===== src/rtl/data_mem_port_ctrl.sv =====
// Port-B load/store initiator: one outstanding request, holds controls until ready, returns tagged load data.
// Optional DMEM_MISALIGN_TRAP_EN: misaligned/illegal-size requests raise error code 01 instead of issuing.
module data_mem_port_ctrl #(
  parameter int unsigned TIMEOUT_CYCLES = 16
) (
  input  logic        clk,
  input  logic        rst_n,
  input  logic        req_valid,
  output logic        req_ready,
  input  logic [1:0]  req_op,
  input  logic [1:0]  req_size,
  input  logic [31:0] req_addr,
  input  logic [31:0] req_wdata,
  input  logic [4:0]  req_rd,
  output logic [31:0] alu,
  output logic [31:0] din,
  output logic [1:0]  memOp,
  output logic [1:0]  memSize,
  output logic        enB,
  input  logic        ready,
  input  logic [31:0] doutB,
  input  logic        readValidB,
  input  logic [31:0] addrBOut,
  output logic        wb_valid,
  output logic [4:0]  wb_rd,
  output logic [31:0] wb_data,
  output logic        err_valid,
  output logic [1:0]  err_code,
  output logic [31:0] err_addr
);

  typedef enum logic [1:0] {IDLE, ISSUE, WAIT_RD, ERR} state_t;

  localparam logic [7:0] TO_LIM = 8'(TIMEOUT_CYCLES);

  state_t      state_q, state_d;
  logic [1:0]  op_q, op_d, size_q, size_d;
  logic [31:0] addr_q, addr_d, wdata_q, wdata_d;
  logic [4:0]  rd_q, rd_d, wb_rd_q, wb_rd_d;
  logic [7:0]  cnt_q, cnt_d;
  logic        wb_valid_q, wb_valid_d, err_valid_q, err_valid_d;
  logic [31:0] wb_data_q, wb_data_d, err_addr_q, err_addr_d;
  logic [1:0]  err_code_q, err_code_d;
  logic [31:0] wdata_masked;

  always_comb begin
    case (req_size)
      2'b00:   wdata_masked = {24'd0, req_wdata[7:0]};
      2'b01:   wdata_masked = {16'd0, req_wdata[15:0]};
      default: wdata_masked = req_wdata;
    endcase
  end

`ifdef DMEM_MISALIGN_TRAP_EN
  logic misaligned;
  assign misaligned = (req_size == 2'b11) ||
                      (req_size == 2'b01 && req_addr[0]) ||
                      (req_size == 2'b10 && req_addr[1:0] != 2'b00);
`endif

  always_comb begin
    state_d     = state_q;
    op_d        = op_q;
    size_d      = size_q;
    addr_d      = addr_q;
    wdata_d     = wdata_q;
    rd_d        = rd_q;
    cnt_d       = cnt_q;
    wb_valid_d  = 1'b0;
    wb_rd_d     = wb_rd_q;
    wb_data_d   = wb_data_q;
    err_valid_d = 1'b0;
    err_code_d  = err_code_q;
    err_addr_d  = err_addr_q;
    case (state_q)
      IDLE: begin
        if (req_valid) begin
          op_d    = req_op;
          size_d  = req_size;
          addr_d  = req_addr;
          wdata_d = wdata_masked;
          rd_d    = req_rd;
          if (req_op != 2'b00) begin
`ifdef DMEM_MISALIGN_TRAP_EN
            if (misaligned) begin
              // Error strobe is registered so it lands in the single ERR cycle.
              state_d     = ERR;
              err_valid_d = 1'b1;
              err_code_d  = 2'b01;
              err_addr_d  = req_addr;
            end else begin
              state_d = ISSUE;
            end
`else
            state_d = ISSUE;
`endif
          end
        end
      end
      ISSUE: begin
        if (ready) begin
          if (op_q == 2'b11) begin
            state_d = IDLE;
          end else begin
            state_d = WAIT_RD;
            cnt_d   = 8'd0;
          end
        end
      end
      WAIT_RD: begin
        if (readValidB) begin
          state_d    = IDLE;
          wb_valid_d = 1'b1;
          wb_rd_d    = rd_q;
          wb_data_d  = doutB;
          if (addrBOut != addr_q) begin
            err_valid_d = 1'b1;
            err_code_d  = 2'b10;
            err_addr_d  = addr_q;
          end
        end else begin
          cnt_d = cnt_q + 8'd1;
          if (cnt_d == TO_LIM) begin
            state_d     = IDLE;
            err_valid_d = 1'b1;
            err_code_d  = 2'b11;
            err_addr_d  = addr_q;
          end
        end
      end
      default: state_d = IDLE;
    endcase
  end

  always_ff @(posedge clk or negedge rst_n) begin
    if (!rst_n) begin
      state_q     <= IDLE;
      op_q        <= 2'b00;
      size_q      <= 2'b00;
      addr_q      <= 32'd0;
      wdata_q     <= 32'd0;
      rd_q        <= 5'd0;
      cnt_q       <= 8'd0;
      wb_valid_q  <= 1'b0;
      wb_rd_q     <= 5'd0;
      wb_data_q   <= 32'd0;
      err_valid_q <= 1'b0;
      err_code_q  <= 2'b00;
      err_addr_q  <= 32'd0;
    end else begin
      state_q     <= state_d;
      op_q        <= op_d;
      size_q      <= size_d;
      addr_q      <= addr_d;
      wdata_q     <= wdata_d;
      rd_q        <= rd_d;
      cnt_q       <= cnt_d;
      wb_valid_q  <= wb_valid_d;
      wb_rd_q     <= wb_rd_d;
      wb_data_q   <= wb_data_d;
      err_valid_q <= err_valid_d;
      err_code_q  <= err_code_d;
      err_addr_q  <= err_addr_d;
    end
  end

  // Port-B controls are zero outside ISSUE; size 11 goes out as a word access.
  assign req_ready = (state_q == IDLE);
  assign enB       = (state_q == ISSUE);
  assign alu       = enB ? addr_q  : 32'd0;
  assign din       = enB ? wdata_q : 32'd0;
  assign memOp     = enB ? op_q    : 2'b00;
  assign memSize   = !enB ? 2'b00 : ((size_q == 2'b11) ? 2'b10 : size_q);
  assign wb_valid  = wb_valid_q;
  assign wb_rd     = wb_rd_q;
  assign wb_data   = wb_data_q;
  assign err_valid = err_valid_q;
  assign err_code  = err_code_q;
  assign err_addr  = err_addr_q;

endmodule


===== config.mk =====
export PLATFORM = asap7
export DESIGN_NAME = data_mem_port_ctrl
export DESIGN_NICKNAME = d
export VERILOG_FILES = /design/src/rtl/data_mem_port_ctrl.sv
export SDC_FILE = /design/constraint.sdc
export NUM_CORES = 1
export LEC_CHECK = 0
export ABC_AREA = 0
export BUFFER_PORTS_ARGS = -buffer_cell BUFx2_ASAP7_75t_R
export CAP_MARGIN = 20
export CORE_ASPECT_RATIO = 0.75
export CORE_MARGIN = 1.5
export CORE_UTILIZATION = 34
export CORNER = BC
export DETAILED_ROUTE_END_ITERATION = 12
export PLACE_DENSITY = 0.65
export SLEW_MARGIN = 0
export SYNTH_ARGS = -nofsm -noshare
export SYNTH_HDL_FRONTEND = slang
export SYNTH_SLANG_ARGS = --single-unit

===== constraint.sdc =====
# times in ps, capacitances in fF
create_clock -name clk -period 540 [get_ports clk]
set_input_delay 108 -clock clk [delete_from_list [all_inputs] [get_ports clk]]
set_output_delay 108 -clock clk [all_outputs]
set_load 1 [all_outputs]

===== asap7_excerpts/config.mk =====
# Some lines of asap7/config.mk
# The design's config.mk overrides what is set with ?=.
export DONT_USE_CELLS          = *x1p*_ASAP7* *xp*_ASAP7*
export DONT_USE_CELLS          += SDF* ICG*
export IO_PLACER_H             ?= M4
export IO_PLACER_V             ?= M5
export MIN_ROUTING_LAYER       ?= M2
export MIN_CLK_ROUTING_LAYER   ?= M4
export MAX_ROUTING_LAYER       ?= M7

===== asap7_excerpts/tech.lef =====
# Some lines of asap7/lef/asap7_tech_1x_201209.lef
LAYER M1
  TYPE ROUTING ;
  DIRECTION VERTICAL ;
  PITCH 0.036 ;
  WIDTH 0.018 ;
END M1
LAYER M2
  TYPE ROUTING ;
  DIRECTION HORIZONTAL ;
  WIDTH 0.018 ;
  PITCH 0.045 0.036 ;
END M2
LAYER M3
  TYPE ROUTING ;
  DIRECTION VERTICAL ;
  PITCH 0.036 ;
  WIDTH 0.018 ;
END M3
LAYER M4
  TYPE ROUTING ;
  DIRECTION HORIZONTAL ;
  PITCH 0.048 ;
  WIDTH 0.024 ;
END M4
LAYER M5
  TYPE ROUTING ;
  DIRECTION VERTICAL ;
  PITCH 0.048 ;
  WIDTH 0.024 ;
END M5
LAYER M6
  TYPE ROUTING ;
  DIRECTION HORIZONTAL ;
  PITCH 0.064 ;
  WIDTH 0.032 ;
END M6
LAYER M7
  TYPE ROUTING ;
  DIRECTION VERTICAL ;
  PITCH 0.064 ;
  WIDTH 0.032 ;
  TYPE ROUTING ;
  DIRECTION VERTICAL ;
END M7
# Some lines of asap7/lef/asap7sc7p5t_28_R_1x_220121a.lef
SITE asap7sc7p5t
  CLASS CORE ;
  SIZE 0.054 BY 0.270 ;
END asap7sc7p5t

===== asap7_excerpts/setRC.tcl =====
# Some lines of asap7/setRC.tcl
# kohm/um and fF/um, for estimates until the routed wires are extracted.
set_layer_rc -layer M2 -resistance 4.62311E-02 -capacitance 1.84542E-01
set_layer_rc -layer M3 -resistance 3.63251E-02 -capacitance 1.53955E-01
set_layer_rc -layer M4 -resistance 2.03083E-02 -capacitance 1.89434E-01
set_layer_rc -layer M5 -resistance 1.93005E-02 -capacitance 1.71593E-01
set_layer_rc -layer M6 -resistance 1.18619E-02 -capacitance 1.76146E-01
set_layer_rc -layer M7 -resistance 1.25311E-02 -capacitance 1.47030E-01
set_wire_rc -signal -resistance 3.23151E-02 -capacitance 1.73323E-01
set_wire_rc -clock -resistance 5.13971E-02 -capacitance 1.44549E-01

===== asap7_excerpts/cells.lib =====
/* Parts of the Liberty data used for synthesis and timing (excerpt, values as in the source). It
   holds, for a selection of cell families, the type with the most instances after synthesis of run
   1. Some cells of the worst setup path after layout of run 1 are included. Delay tables are given
   for some arcs of that path, cut to the rows and columns near its slews and loads. All files have
   the units and conditions of the first. Other cells, attributes and tables are omitted. */
/* asap7/lib/NLDM/asap7sc7p5t_AO_RVT_FF_nldm_211120.lib.gz */
library (asap7sc7p5t_AO_RVT_FF_nldm_211120) {
  delay_model : table_lookup;
  capacitive_load_unit (1,ff);
  leakage_power_unit : "1pW";
  time_unit : "1ps";
  voltage_unit : "1V";
  input_threshold_pct_fall : 50;
  input_threshold_pct_rise : 50;
  nom_temperature : 0;
  nom_voltage : 0.77;
  output_threshold_pct_fall : 50;
  output_threshold_pct_rise : 50;
  slew_lower_threshold_pct_fall : 10;
  slew_lower_threshold_pct_rise : 10;
  slew_upper_threshold_pct_fall : 90;
  slew_upper_threshold_pct_rise : 90;
  operating_conditions (PVT_0P77V_0C) {
    process : 1;
    temperature : 0;
    voltage : 0.77;
  }
  cell (AO21x1_ASAP7_75t_R) {
    area : 0.08748;
    leakage_power () {
      value : 82.0151;
    }
    pin (Y) {
      direction : output;
      function : "(A1 * A2) + (B)";
    }
    pin (A1) {
      direction : input;
      capacitance : 0.620008;
    }
    pin (A2) {
      direction : input;
      capacitance : 0.634173;
    }
    pin (B) {
      direction : input;
      capacitance : 0.634463;
    }
  }
}
/* asap7/lib/NLDM/asap7sc7p5t_INVBUF_RVT_FF_nldm_220122.lib.gz */
library (asap7sc7p5t_INVBUF_RVT_FF_nldm_211120) {
  lu_table_template (delay_template_7x7_x1) {
    variable_1 : input_net_transition;
    variable_2 : total_output_net_capacitance;
  }
  cell (BUFx2_ASAP7_75t_R) {
    area : 0.0729;
    pin (Y) {
      direction : output;
      function : "A";
      timing () {
        related_pin : "A";
        timing_sense : positive_unate;
        timing_type : combinational;
        cell_fall (delay_template_7x7_x1) {
          index_1 ("20, 40");
          index_2 ("1.44, 2.88, 5.76");
          values ( \
            "18.1586, 20.3794, 24.1683", \
            "22.9131, 25.2633, 29.1814" \
          );
        }
      }
    }
    pin (A) {
      direction : input;
      capacitance : 0.577042;
    }
  }
  cell (INVx1_ASAP7_75t_R) {
    area : 0.04374;
    leakage_power () {
      value : 32.6162;
    }
    pin (Y) {
      direction : output;
      function : "!A";
      timing () {
        related_pin : "A";
        timing_sense : negative_unate;
        timing_type : combinational;
        cell_fall (delay_template_7x7_x1) {
          index_1 ("40, 80, 160");
          index_2 ("11.52, 23.04");
          values ( \
            "40.9069, 67.4718", \
            "53.035, 80.1167", \
            "69.4384, 104.651" \
          );
        }
      }
    }
    pin (A) {
      direction : input;
      capacitance : 0.683716;
    }
  }
}
/* asap7/lib/NLDM/asap7sc7p5t_SIMPLE_RVT_FF_nldm_211120.lib.gz */
library (asap7sc7p5t_SIMPLE_RVT_FF_nldm_250407) {
  lu_table_template (delay_template_7x7) {
    variable_1 : input_net_transition;
    variable_2 : total_output_net_capacitance;
  }
  cell (AND3x1_ASAP7_75t_R) {
    area : 0.08748;
    cell_leakage_power : 64.4823;
    leakage_power () {
      value : 64.4823;
    }
    pin (Y) {
      direction : output;
      function : "(A * B * C)";
    }
    pin (A) {
      direction : input;
      capacitance : 0.653322;
    }
    pin (B) {
      direction : input;
      capacitance : 0.612447;
    }
    pin (C) {
      direction : input;
      capacitance : 0.645417;
    }
  }
  cell (NAND2x2_ASAP7_75t_R) {
    area : 0.1458;
    pin (Y) {
      direction : output;
      function : "(!A) + (!B)";
      timing () {
        related_pin : "B";
        timing_sense : negative_unate;
        timing_type : combinational;
        cell_rise (delay_template_7x7) {
          index_1 ("40, 80");
          index_2 ("46.08, 92.16");
          values ( \
            "78.1597, 139.102", \
            "92.3147, 153.208" \
          );
        }
      }
    }
    pin (A) {
      direction : input;
      capacitance : 2.09909;
    }
    pin (B) {
      direction : input;
      capacitance : 2.22176;
    }
  }
  cell (NOR2x1_ASAP7_75t_R) {
    area : 0.08748;
    cell_leakage_power : 45.8729;
    leakage_power () {
      value : 45.8729;
    }
    pin (Y) {
      direction : output;
      function : "(!A * !B)";
      timing () {
        related_pin : "B";
        timing_sense : negative_unate;
        timing_type : combinational;
        cell_fall (delay_template_7x7) {
          index_1 ("80, 160, 320");
          index_2 ("0.72, 1.44");
          values ( \
            "14.1667, 18.6409", \
            "18.2503, 24.149", \
            "23.5388, 31.4111" \
          );
        }
      }
    }
    pin (A) {
      direction : input;
      capacitance : 1.08944;
    }
    pin (B) {
      direction : input;
      capacitance : 1.10419;
    }
  }
}
/* asap7/lib/NLDM/asap7sc7p5t_SEQ_RVT_FF_nldm_220123.lib */
library (asap7sc7p5t_SEQ_RVT_FF_nldm_220123) {
  lu_table_template (delay_template_7x7) {
    variable_1 : input_net_transition;
    variable_2 : total_output_net_capacitance;
  }
  cell (DFFASRHQNx1_ASAP7_75t_R) {
    area : 0.37908;
    leakage_power () {
      value : 190.671;
    }
    pin (QN) {
      direction : output;
      function : "IQN";
      timing () {
        related_pin : "CLK";
        timing_sense : non_unate;
        timing_type : rising_edge;
        cell_rise (delay_template_7x7) {
          index_1 ("10, 20");
          index_2 ("5.76, 11.52, 23.04");
          values ( \
            "57.5094, 74.0094, 104.727", \
            "60.2201, 76.7139, 107.432" \
          );
        }
      }
    }
    pin (CLK) {
      direction : input;
      capacitance : 0.503152;
    }
    pin (D) {
      direction : input;
      capacitance : 0.623429;
    }
    pin (RESETN) {
      direction : input;
      capacitance : 0.802909;
    }
    pin (SETN) {
      direction : input;
      capacitance : 1.16446;
    }
    ff (IQN,IQNN) {
      clear : "!SETN";
      clocked_on : "CLK";
      next_state : "!D";
      preset : "!RESETN";
    }
  }
}

The excerpt's cells in the synthesized netlist of run 1
instances and area
  cell              count  area (sq um)
  DFFASRHQNx1       156    59.136
  INVx1             114    4.986
  AO21x1            112    9.798
  NOR2x1            89     7.786
  AND3x1            87     7.611
  BUFx2             40     2.916
  NAND2x2           1      0.146
  other types (22)  161    18.721
  all cells         760    111.100

Cell delays on the worst setup path of the routed design of run 1
With extracted wires. A load is pins plus wire; the timer also models wire resistance, so a delay can differ from the table's value at that load.

launch
  kind = register to output
  clock arrival at the launching flip-flop = 64.4 ps

arcs
  cell         arc        transitions   wire delay to the input (ps)  input slew (ps)  load (fF)  cell delay (ps)  arrival at the output (ps)
  DFFASRHQNx1  CLK to QN  rise to rise  0.0                           13.1             5.93       58.6             123.0
  INVx1        A to Y     rise to fall  0.2                           45.7             11.98      42.4             165.7
  NAND2x2      B to Y     fall to rise  0.5                           68.9             54.30      89.1             255.4
  NOR2x1       B to Y     rise to fall  25.5                          199.2            0.71       19.5             300.3
  BUFx2        A to Y     fall to fall  0.1                           28.7             1.48       20.2             320.6

end of the path
  arrival time = 320.8 ps
  data required time = 432.0 ps
  path slack = 111.2 ps

==> metrics.yaml, run 1 <==
floorplanning:
  dieArea_um2: 445.4
  rows: 57
  io_pins: 285
  start_util_pct: 34.63
  die_y_um: 18.66
  fp.dieW_um: 23.87
  core_um2: 320.8
clock_tree:
  cts-buffers-inserted: 17
  post-cts-setup-buffer-count: 0
  cts-root-buf: "BUFx4"
  cts.sinks: 156
  htreeDepth: 4
  cts_tree: "built"
  insertion_delay_ps: 64
  clk_pin_slew_ps: 13
  postCtsHoldBufs: 0
  ctsResizeCount: 0
  cts.path.max_buffers: 2
timing:
  rsz0062_at_grt: "no"
  period_needed_ps: 428.8
  relSlewSlack_pct: 13.80
  fmax_mhz: 2332
  clock_skew_ps: 5.002
  worstMarginPinSlew_ps: 275.8
  finalHoldViolCount: 0
  maxSlewViolCount: 0
  fin_crit_sh_pct: 79.41
  tns_ps: 0
  final-setup-viol-count: 0
global_routing:
  grt_max_degree: 117
  grt_use_m3_pct: 13.89
  use_m4_pct: 4.100
  use_m2_pct: 18.73
  grt.overflow.total: 0
  grt_pass1_vias: 7898
  grtUsageTotal_pct: 8.244
  grt_pass1_wl_um: 4520
  busiest_layer: "M2"
logic_synthesis:
  synthFlopType: "DFFASRHQNx1"
  synthArstFlopShare_pct: 100.0
  ys_types: 29
  yosysWarnings: 1
  syn_area_um2: 111.1
  yosysSeqAreaShare_pct: 53.23
  yosys_register_bits: 156
  syn_avg_cell_area_um2: 0.1462
  post_synth_inst_count: 760
power_and_ir_drop:
  p_per_area_nw_per_um2: 15860
  ir_drop_mv: 4.260
  p_total_uw: 2282
  leakage_uw: 0.06855
setup_path:
  cp_max_fo: 41
  timing.rr.start: "state_q[0]"
  cp-startpoint: "state_q[0]"
  critPathArrivalTime_ps: 321
  cp-end-kind: "output port"
  crit_type: "reg -> out"
  required_ps: 432
  startpoint_type: "register"
route:
  first_iter_violations: 266
  drt_drc_violations_left: 0
  drt-pass1-iter-count: 3
  post_drt_via_cell_ratio: 6.557
  ant_nets: 0
  post_drt_wl_per_cell_um: 2.334
  vias: 8550
  finalWirelength_um: 3044
finish:
  final_core_util_pct: 44.87
  antennaDiodeCount: 0
  drive_above_1_share_pct: 33.03
  multi_input_area_um2: 43.00
  nFillCells: 1704
  syn_to_final_growth_pct: 29.55
  seq_area_um2: 59.14
  layout.nets: 1320
place:
  dp_hpwl_um: 2279
  routabilityCongestion: 0.5668
  io_buffers: 284
flow_run:
  max_cap_violations: 0
worst_hold_path:
  min_path_type: "reg -> reg"
  hold_path_startpoint: "err_addr[20]"
status:
  outcome: "finished clean"
-- kinds of logic (layout without fill, tap and decap cells) --
family	count (synthesis)	in the layout	synth area share (%)
AOI/OAI and AO/OA	172	172	15.17
other	1	156	0.03937
xor gates and xnor gates	26	26	3.924
buffers and inverters	161	436	8.189
DFF	156	156	53.23
and+or+nand+nor	244	244	19.45
-- report_power, final --
part | internal [uW] | switching [uW]
clock network | 235 | 175
logic | 493 | 476
registers | 720 | 182
total | 1450 | 833
-- per-layer routing --
layer,routed length [um],share of wire [%]
M2,1154,38
M3,1260,41
M4,355,12
M5,269,8.8
M6,0,0
M7,4,0.13
-- registers in the layout (all words and copies together) (netlist names), 2 cells and up --
register and count:
rd_q 5, cnt_q 8, err_code 2, wdata_q 32
err_addr 32, addr_q 32, wb_data 32, op_q 2
wb_rd 5, state_q 2, size_q 2
-- per-stage QoR --
step                area (um^2)  hold slack, ps  setup WS [ps]  cells
finish                    143.9           39.58          111.2   1304
CTS                       143.7           39.89          114.2   1303
global route              143.9           40.44          96.60   1304
detailed placement        138.6           39.42          162.4   1272
global placement          138.6           39.34          161.1   1272
floorplan                 117.9           38.08          261.5    915
-- Yosys cell counts, drive strengths merged, types with 4 or more instances --
cell type | instances | share of area [%]
AND2 | 39 | 3.1
AND3 | 87 | 6.9
AO21 | 112 | 8.8
AO221 | 4 | 0.52
AOI21 | 35 | 3.7
BUF | 47 | 3.7
DFFASRHQN | 156 | 53
INV | 114 | 4.5
NAND2 | 11 | 0.92
NOR2 | 89 | 7.0
OA21 | 11 | 1.0
OR3 | 6 | 0.47
OR4 | 4 | 0.37
OR5 | 4 | 0.42
XNOR2 | 26 | 3.9
-- final timing paths --
check	slack, ps	endpoint	cells past startpoint
setup reg to reg	204	wb_data[3]	7
hold / removal	40	err_addr[20]	1
max in group asynchronous	365	wdata_q[20]	2
setup / recovery	111	alu[23]	4
min in group asynchronous	58	addr_q[22]	1
hold reg to reg	40	err_addr[20]	1
-- placed cells by master (no fill, tap or decap), types with 2 or more instances in the layout --
| cell type | count |
|---|---|
| INVx3 | 4 |
| DFFASRHQNx1 | 156 |
| OR2x2 | 3 |
| AO21x1 | 112 |
| INVx5 | 2 |
| AND3x1 | 86 |
| BUFx3 | 6 |
| AND2x2 | 39 |
| OA21x2 | 11 |
| OAI22x1 | 2 |
| BUFx8 | 3 |
| OR5x1 | 4 |
| OAI21x1 | 2 |
| OA211x2 | 2 |
| OR3x1 | 6 |
| AO221x1 | 4 |
| NAND2x1 | 9 |
| NAND2x2 | 2 |
| XNOR2x1 | 13 |
| TIEHIx1 | 156 |
| BUFx10 | 16 |
| AO32x1 | 2 |
| BUFx2 | 284 |
| NOR2x1 | 89 |
| INVx4 | 2 |
| BUFx12 | 2 |
| INVx1 | 114 |
| XNOR2x2 | 13 |
| AOI21x1 | 35 |
| OR4x1 | 4 |
-- cell type report --
type	instances	area share, %
Timing Repair Buffer	291	14.98
Clock buffer	23	3.079
Inverter	114	3.464
Tie cell	156	4.741
Sequential cell	156	41.09
Clock inverter	8	0.4660
Tap cell	114	2.310
Multi-Input combinational cell	442	29.87
-- worst max-delay path, stage by stage (launching register included) --
cell	delay, ps
DFFASRHQNx1	59
INVx1	42
NAND2x2	89
NOR2x1	19
BUFx2	20
(Power assumes the default switching activity.)
==> inputs of run 2 (changes only) <==
Clock period 540 ps to 410 ps, I/O delays scaled along.
==> run 2 against run 1 <==
  * Setup slack got worse by 50 ps
  * Clock skew fell by 0.15 ps
  * Critical path depth grew 1
  * Register-to-register slack got worse by 81 ps
  * Cell count increased by 0.38%
  * Utilization grew 0.22 points
  * Die area stayed put
  * Wire length is 0.92% lower
  * Cell area grew 0.49%
  * Global-route usage is 0.12 points lower
  * Highest routed layer is now M5
  * Combinational power increased by 31%
  * Largest power group unchanged
  * Count of clock-buffer cells in the layout decreased by 4
==> metrics.yaml, run 2 (synthesized netlist as in run 1, its figures left out) <==
status:
  outcome: "finished clean"
floorplanning:
  rows: 57
  core_um2: 320.8
  dieArea_um2: 445.4
  die_y_um: 18.66
  fp.dieW_um: 23.87
  start_util_pct: 34.63
  io_pins: 285
route:
  vias: 8541
  finalWirelength_um: 3016
  post_drt_via_cell_ratio: 6.525
  ant_nets: 0
  post_drt_wl_per_cell_um: 2.304
  first_iter_violations: 233
  drt_drc_violations_left: 0
  drt-pass1-iter-count: 4
finish:
  antennaDiodeCount: 0
  layout.nets: 1324
  layout_common_cells: "284 x BUFx2, 156 x DFFASRHQNx1, 156 x TIEHIx1"
  nFillCells: 1686
  syn_to_final_growth_pct: 30.18
  drive_above_1_share_pct: 33.31
  final_core_util_pct: 45.09
  layout_commonest_cell: "BUFx2"
setup_path:
  required_ps: 328
  cp-end-kind: "output port"
  crit_type: "reg -> out"
  critPathBufInv: 3
  path_cells: "INVx1 > NAND2x2 > BUFx6f > NOR2x1 > BUFx2"
  cp_slowest_stage_delay_ps: 58
  worst_path_dominant_cell_family: "buffers and inverters"
  critPathArrivalTime_ps: 267
  startpoint_type: "register"
  cp_max_fo: 24
  slowest_stage: "DFFASRHQNx1"
global_routing:
  grtUsageTotal_pct: 8.120
  grt_max_degree: 122
  grt.overflow.total: 0
  grt_pass1_wl_um: 4553
  grt_pass1_vias: 7995
clock_tree:
  ctsResizeCount: 0
  htreeDepth: 4
  post-cts-setup-buffer-count: 0
  postCtsHoldBufs: 0
  cts.path.max_buffers: 2
  cts-root-buf: "BUFx4"
  clk_pin_slew_ps: 15
  cts-buffers-inserted: 17
  cts_tree: "built"
  insertion_delay_ps: 64
  cts.sinks: 156
power_and_ir_drop:
  ir_drop_mv: 5.160
  leakage_uw: 0.06848
  p_per_area_nw_per_um2: 20620
place:
  routabilityCongestion: 0.5700
  dp_hpwl_um: 2245
  io_buffers: 284
timing:
  relSlewSlack_pct: 8.277
  final-setup-viol-count: 0
  worstMarginPinSlew_ps: 293.5
  tns_ps: 0
  fmax_mhz: 2868
  finalHoldViolCount: 0
  period_needed_ps: 348.7
  maxSlewViolCount: 0
  fin_crit_sh_pct: 85.05
  clock_skew_ps: 4.852
  rsz0062_at_grt: "no"
flow_run:
  max_cap_violations: 0
worst_hold_path:
  min_path_type: "in -> reg"
## run 2: final cells by class
type                            instances  area, um^2  share of cell area (%)
Inverter                              114       4.986                   3.448
Tap cell                              114       3.324                   2.298
Multi-Input combinational cell        442       43.00                   29.73
Clock inverter                         13       1.895                   1.310
Clock buffer                           19       3.616                   2.500
Sequential cell                       156       59.14                   40.89
Timing Repair Buffer                  295       21.86                   15.11
Tie cell                              156       6.823                   4.718
## run 2: path summary, 6_finish.rpt
| path | from | end | slack (ps) | depth (start not counted) |
|---|---|---|---|---|
| max | state_q[0] | alu[6] | 61 | 5 |
| min | req_addr[10] | addr_q[10] | 30 | 2 |
| max reg2reg | addr_q[9] | err_code[0] | 123 | 6 |
| min reg2reg | err_addr[9] | err_addr[9] | 40 | 1 |
| max in group asynchronous | rst_n | wdata_q[29] | 281 | 2 |
| min in group asynchronous | rst_n | err_addr[18] | 33 | 2 |
## run 2: where the power goes
group	leakage (uW)	switching [uW]	internal, uW	total [uW]
logic	0.0462	630	641	1270
registers	0.0179	239	949	1190
clock network	0.00440	255	267	522
total	0.0685	1120	1860	2980
## run 2: routing by layer
layer	vias to the layer above	global-route usage [%]	share of wire (%)	wire, um
M7	-	0	0	0
M5	0	3.690	8.0	242
M2	4661	18.87	39	1185
M4	194	3.672	11	323
M6	0	0	0	0
M3	585	14.18	42	1265
M1	3101	-	-	-
## run 2: through the flow
step,instance area [um^2],setup slack [ps],power (uW),hold WS [ps],instances
floorplan,117.9,157.5,2067,38.08,915
global placement,139.1,106.6,2468,39.29,1277
detailed placement,139.1,106.3,2477,39.57,1277
CTS,144.6,57.32,3002,27.43,1309
global route,144.6,44.98,3096,25.34,1309
finish,144.6,61.31,2982,29.58,1309
==> inputs of run 3 (changes only) <==
Settings changed: MAX_ROUTING_LAYER set to M5, SKIP_CTS_REPAIR_TIMING set to 1.
Clock period 410 ps to 350 ps, I/O delays scaled along.
==> run 3 against run 2 <==
  * Total power rose by 18%
  * Wire length rose by 1.7%
  * Largest cell class unchanged
  * Critical path type unchanged
  * Utilization rose by 0.14 points
==> metrics.yaml, run 3 (synthesized netlist as in run 1, its figures left out) <==
place:
  pre_cts_ws_ps: 66.26
  dp_hpwl_um: 2349
  placedInstanceArea_um2: 139.8
  routabilityCongestion: 0.6237
  placed_cells: 1283
  io_buffers: 284
timing:
  fmax_mhz: 3088
  relSlewSlack_pct: 45.49
  rsz0062_at_grt: "no"
  worstMarginPinSlew_ps: 174.4
  period_needed_ps: 323.8
  final-setup-viol-count: 0
  finalHoldViolCount: 0
  maxSlewViolCount: 0
  tns_ps: 0
  setup_ws_ps: 26.21
  clock_skew_ps: 4.922
  fin_crit_sh_pct: 92.51
setup_path:
  cp-end-kind: "output port"
  path_cells: "NAND2x2 > BUFx3 > INVx1 > AND3x1 > BUFx2"
  required_ps: 280
  slowest_stage: "DFFASRHQNx1"
  critPathArrivalTime_ps: 254
  crit_type: "reg -> out"
  worst_path_dominant_cell_family: "flip-flops"
  reg2reg_setup_slack_ps: 74
  cp_slowest_stage_delay_ps: 87
  critPathBufInv: 3
  timing.rr.start: "addr_q[9]"
  r2r-end: "err_addr[19]"
  reg2reg_depth: 7
  cp_max_fo: 18
  startpoint_type: "register"
clock_tree:
  insertion_delay_ps: 64
  cts.sinks: 156
  cts.path.max_buffers: 2
  cts-buffers-inserted: 17
  cts_tree: "built"
  htreeDepth: 4
  clk_pin_slew_ps: 14
  cts-root-buf: "BUFx4"
status:
  outcome: "finished clean"
floorplanning:
  start_util_pct: 34.63
  core_um2: 320.8
  die_y_um: 18.66
  io_pins: 285
  dieArea_um2: 445.4
  rows: 57
  fp.dieW_um: 23.87
power_and_ir_drop:
  ir_drop_mv: 4.896
  p_per_area_nw_per_um2: 24190
  p_total_uw: 3509
  leakage_uw: 0.06952
  p_sw_uw: 1299
  p_sw_share_pct: 37.03
  power.internal_uw: 2209
  p_comb_share_pct: 42.1
  pwr-share-seq_pct: 39.9
  p_clk_share_pct: 18.0
global_routing:
  grt_pass1_vias: 7896
  grt_max_degree: 66
  grt.overflow.total: 0
  grtUsageTotal_pct: 10.70
  grt_pass1_wl_um: 4570
finish:
  fin_area_um2: 145.1
  drive_above_1_share_pct: 33.64
  seq_area_um2: 59.14
  syn_to_final_growth_pct: 30.58
  layout_common_cells: "285 x BUFx2, 156 x DFFASRHQNx1, 156 x TIEHIx1"
  layout.nets: 1330
  multi_input_area_um2: 43.00
  layout_commonest_cell: "BUFx2"
  finalNonFillerCells: 1315
  nFillCells: 1676
  antennaDiodeCount: 0
flow_run:
  max_cap_violations: 0
route:
  post_drt_wl_per_cell_um: 2.332
  ant_nets: 0
  first_iter_violations: 233
  vias: 8524
  drt-pass1-iter-count: 4
  drt_drc_violations_left: 0
  post_drt_via_cell_ratio: 6.482
  finalWirelength_um: 3067
worst_hold_path:
  min_path_type: "in -> async"
-- run 3: layout make-up --
class / instances / share of cell area [%]
tie: 156 / 4.704
inverter: 114 / 3.437
timing repair buffer: 301 / 15.51
tap: 114 / 2.291
clock inverter: 10 / 0.7940
clock buffer: 22 / 2.864
sequential: 156 / 40.76
multi-input combinational: 442 / 29.64
-- run 3: metal layers --
metal	track usage [%]	wire, um	part of all wire [%]	vias up
M1	-	-	-	3116
M2	19.57	1219	40	4647
M3	14.63	1317	43	571
M4	3.088	293	9.6	190
M5	3.463	236	7.7	0
M6	-	0	0	0
M7	-	0	0	-
-- run 3: stage by stage --
step,hold slack (ps),utilization (%)
after floorplan,38.08,-
after CTS,15.93,45.22
after global routing,14.29,45.22
final,15.43,45.22
after global placement,39.37,43.57
after detailed placement,39.43,43.57
-- run 3: worst max-delay path by stage --
stage                 start      endpoint  slack, ps  depth (start not counted)
6_report         state_q[1]    memSize[0]         26                          5
5_1_grt          state_q[1]    memSize[0]          9                          5
4_1_cts          state_q[1]    memSize[0]         20                          5
3_5_place_dp   addrBOut[23]  err_addr[28]         66                          8
3_3_place_gp   addrBOut[23]  err_addr[23]         68                          8
2_1_floorplan  addrBOut[23]  err_addr[23]        109                          8
-- run 3: power groups by stage --
stage          Clock [uW]  Combinational [uW]  Sequential (uW)
2_1_floorplan           0                1070             1350
3_3_place_gp            0                1480             1410
3_5_place_dp            0                1490             1420
4_1_cts               643                1490             1400
5_1_grt               664                1560             1420
6_report              632                1480             1400
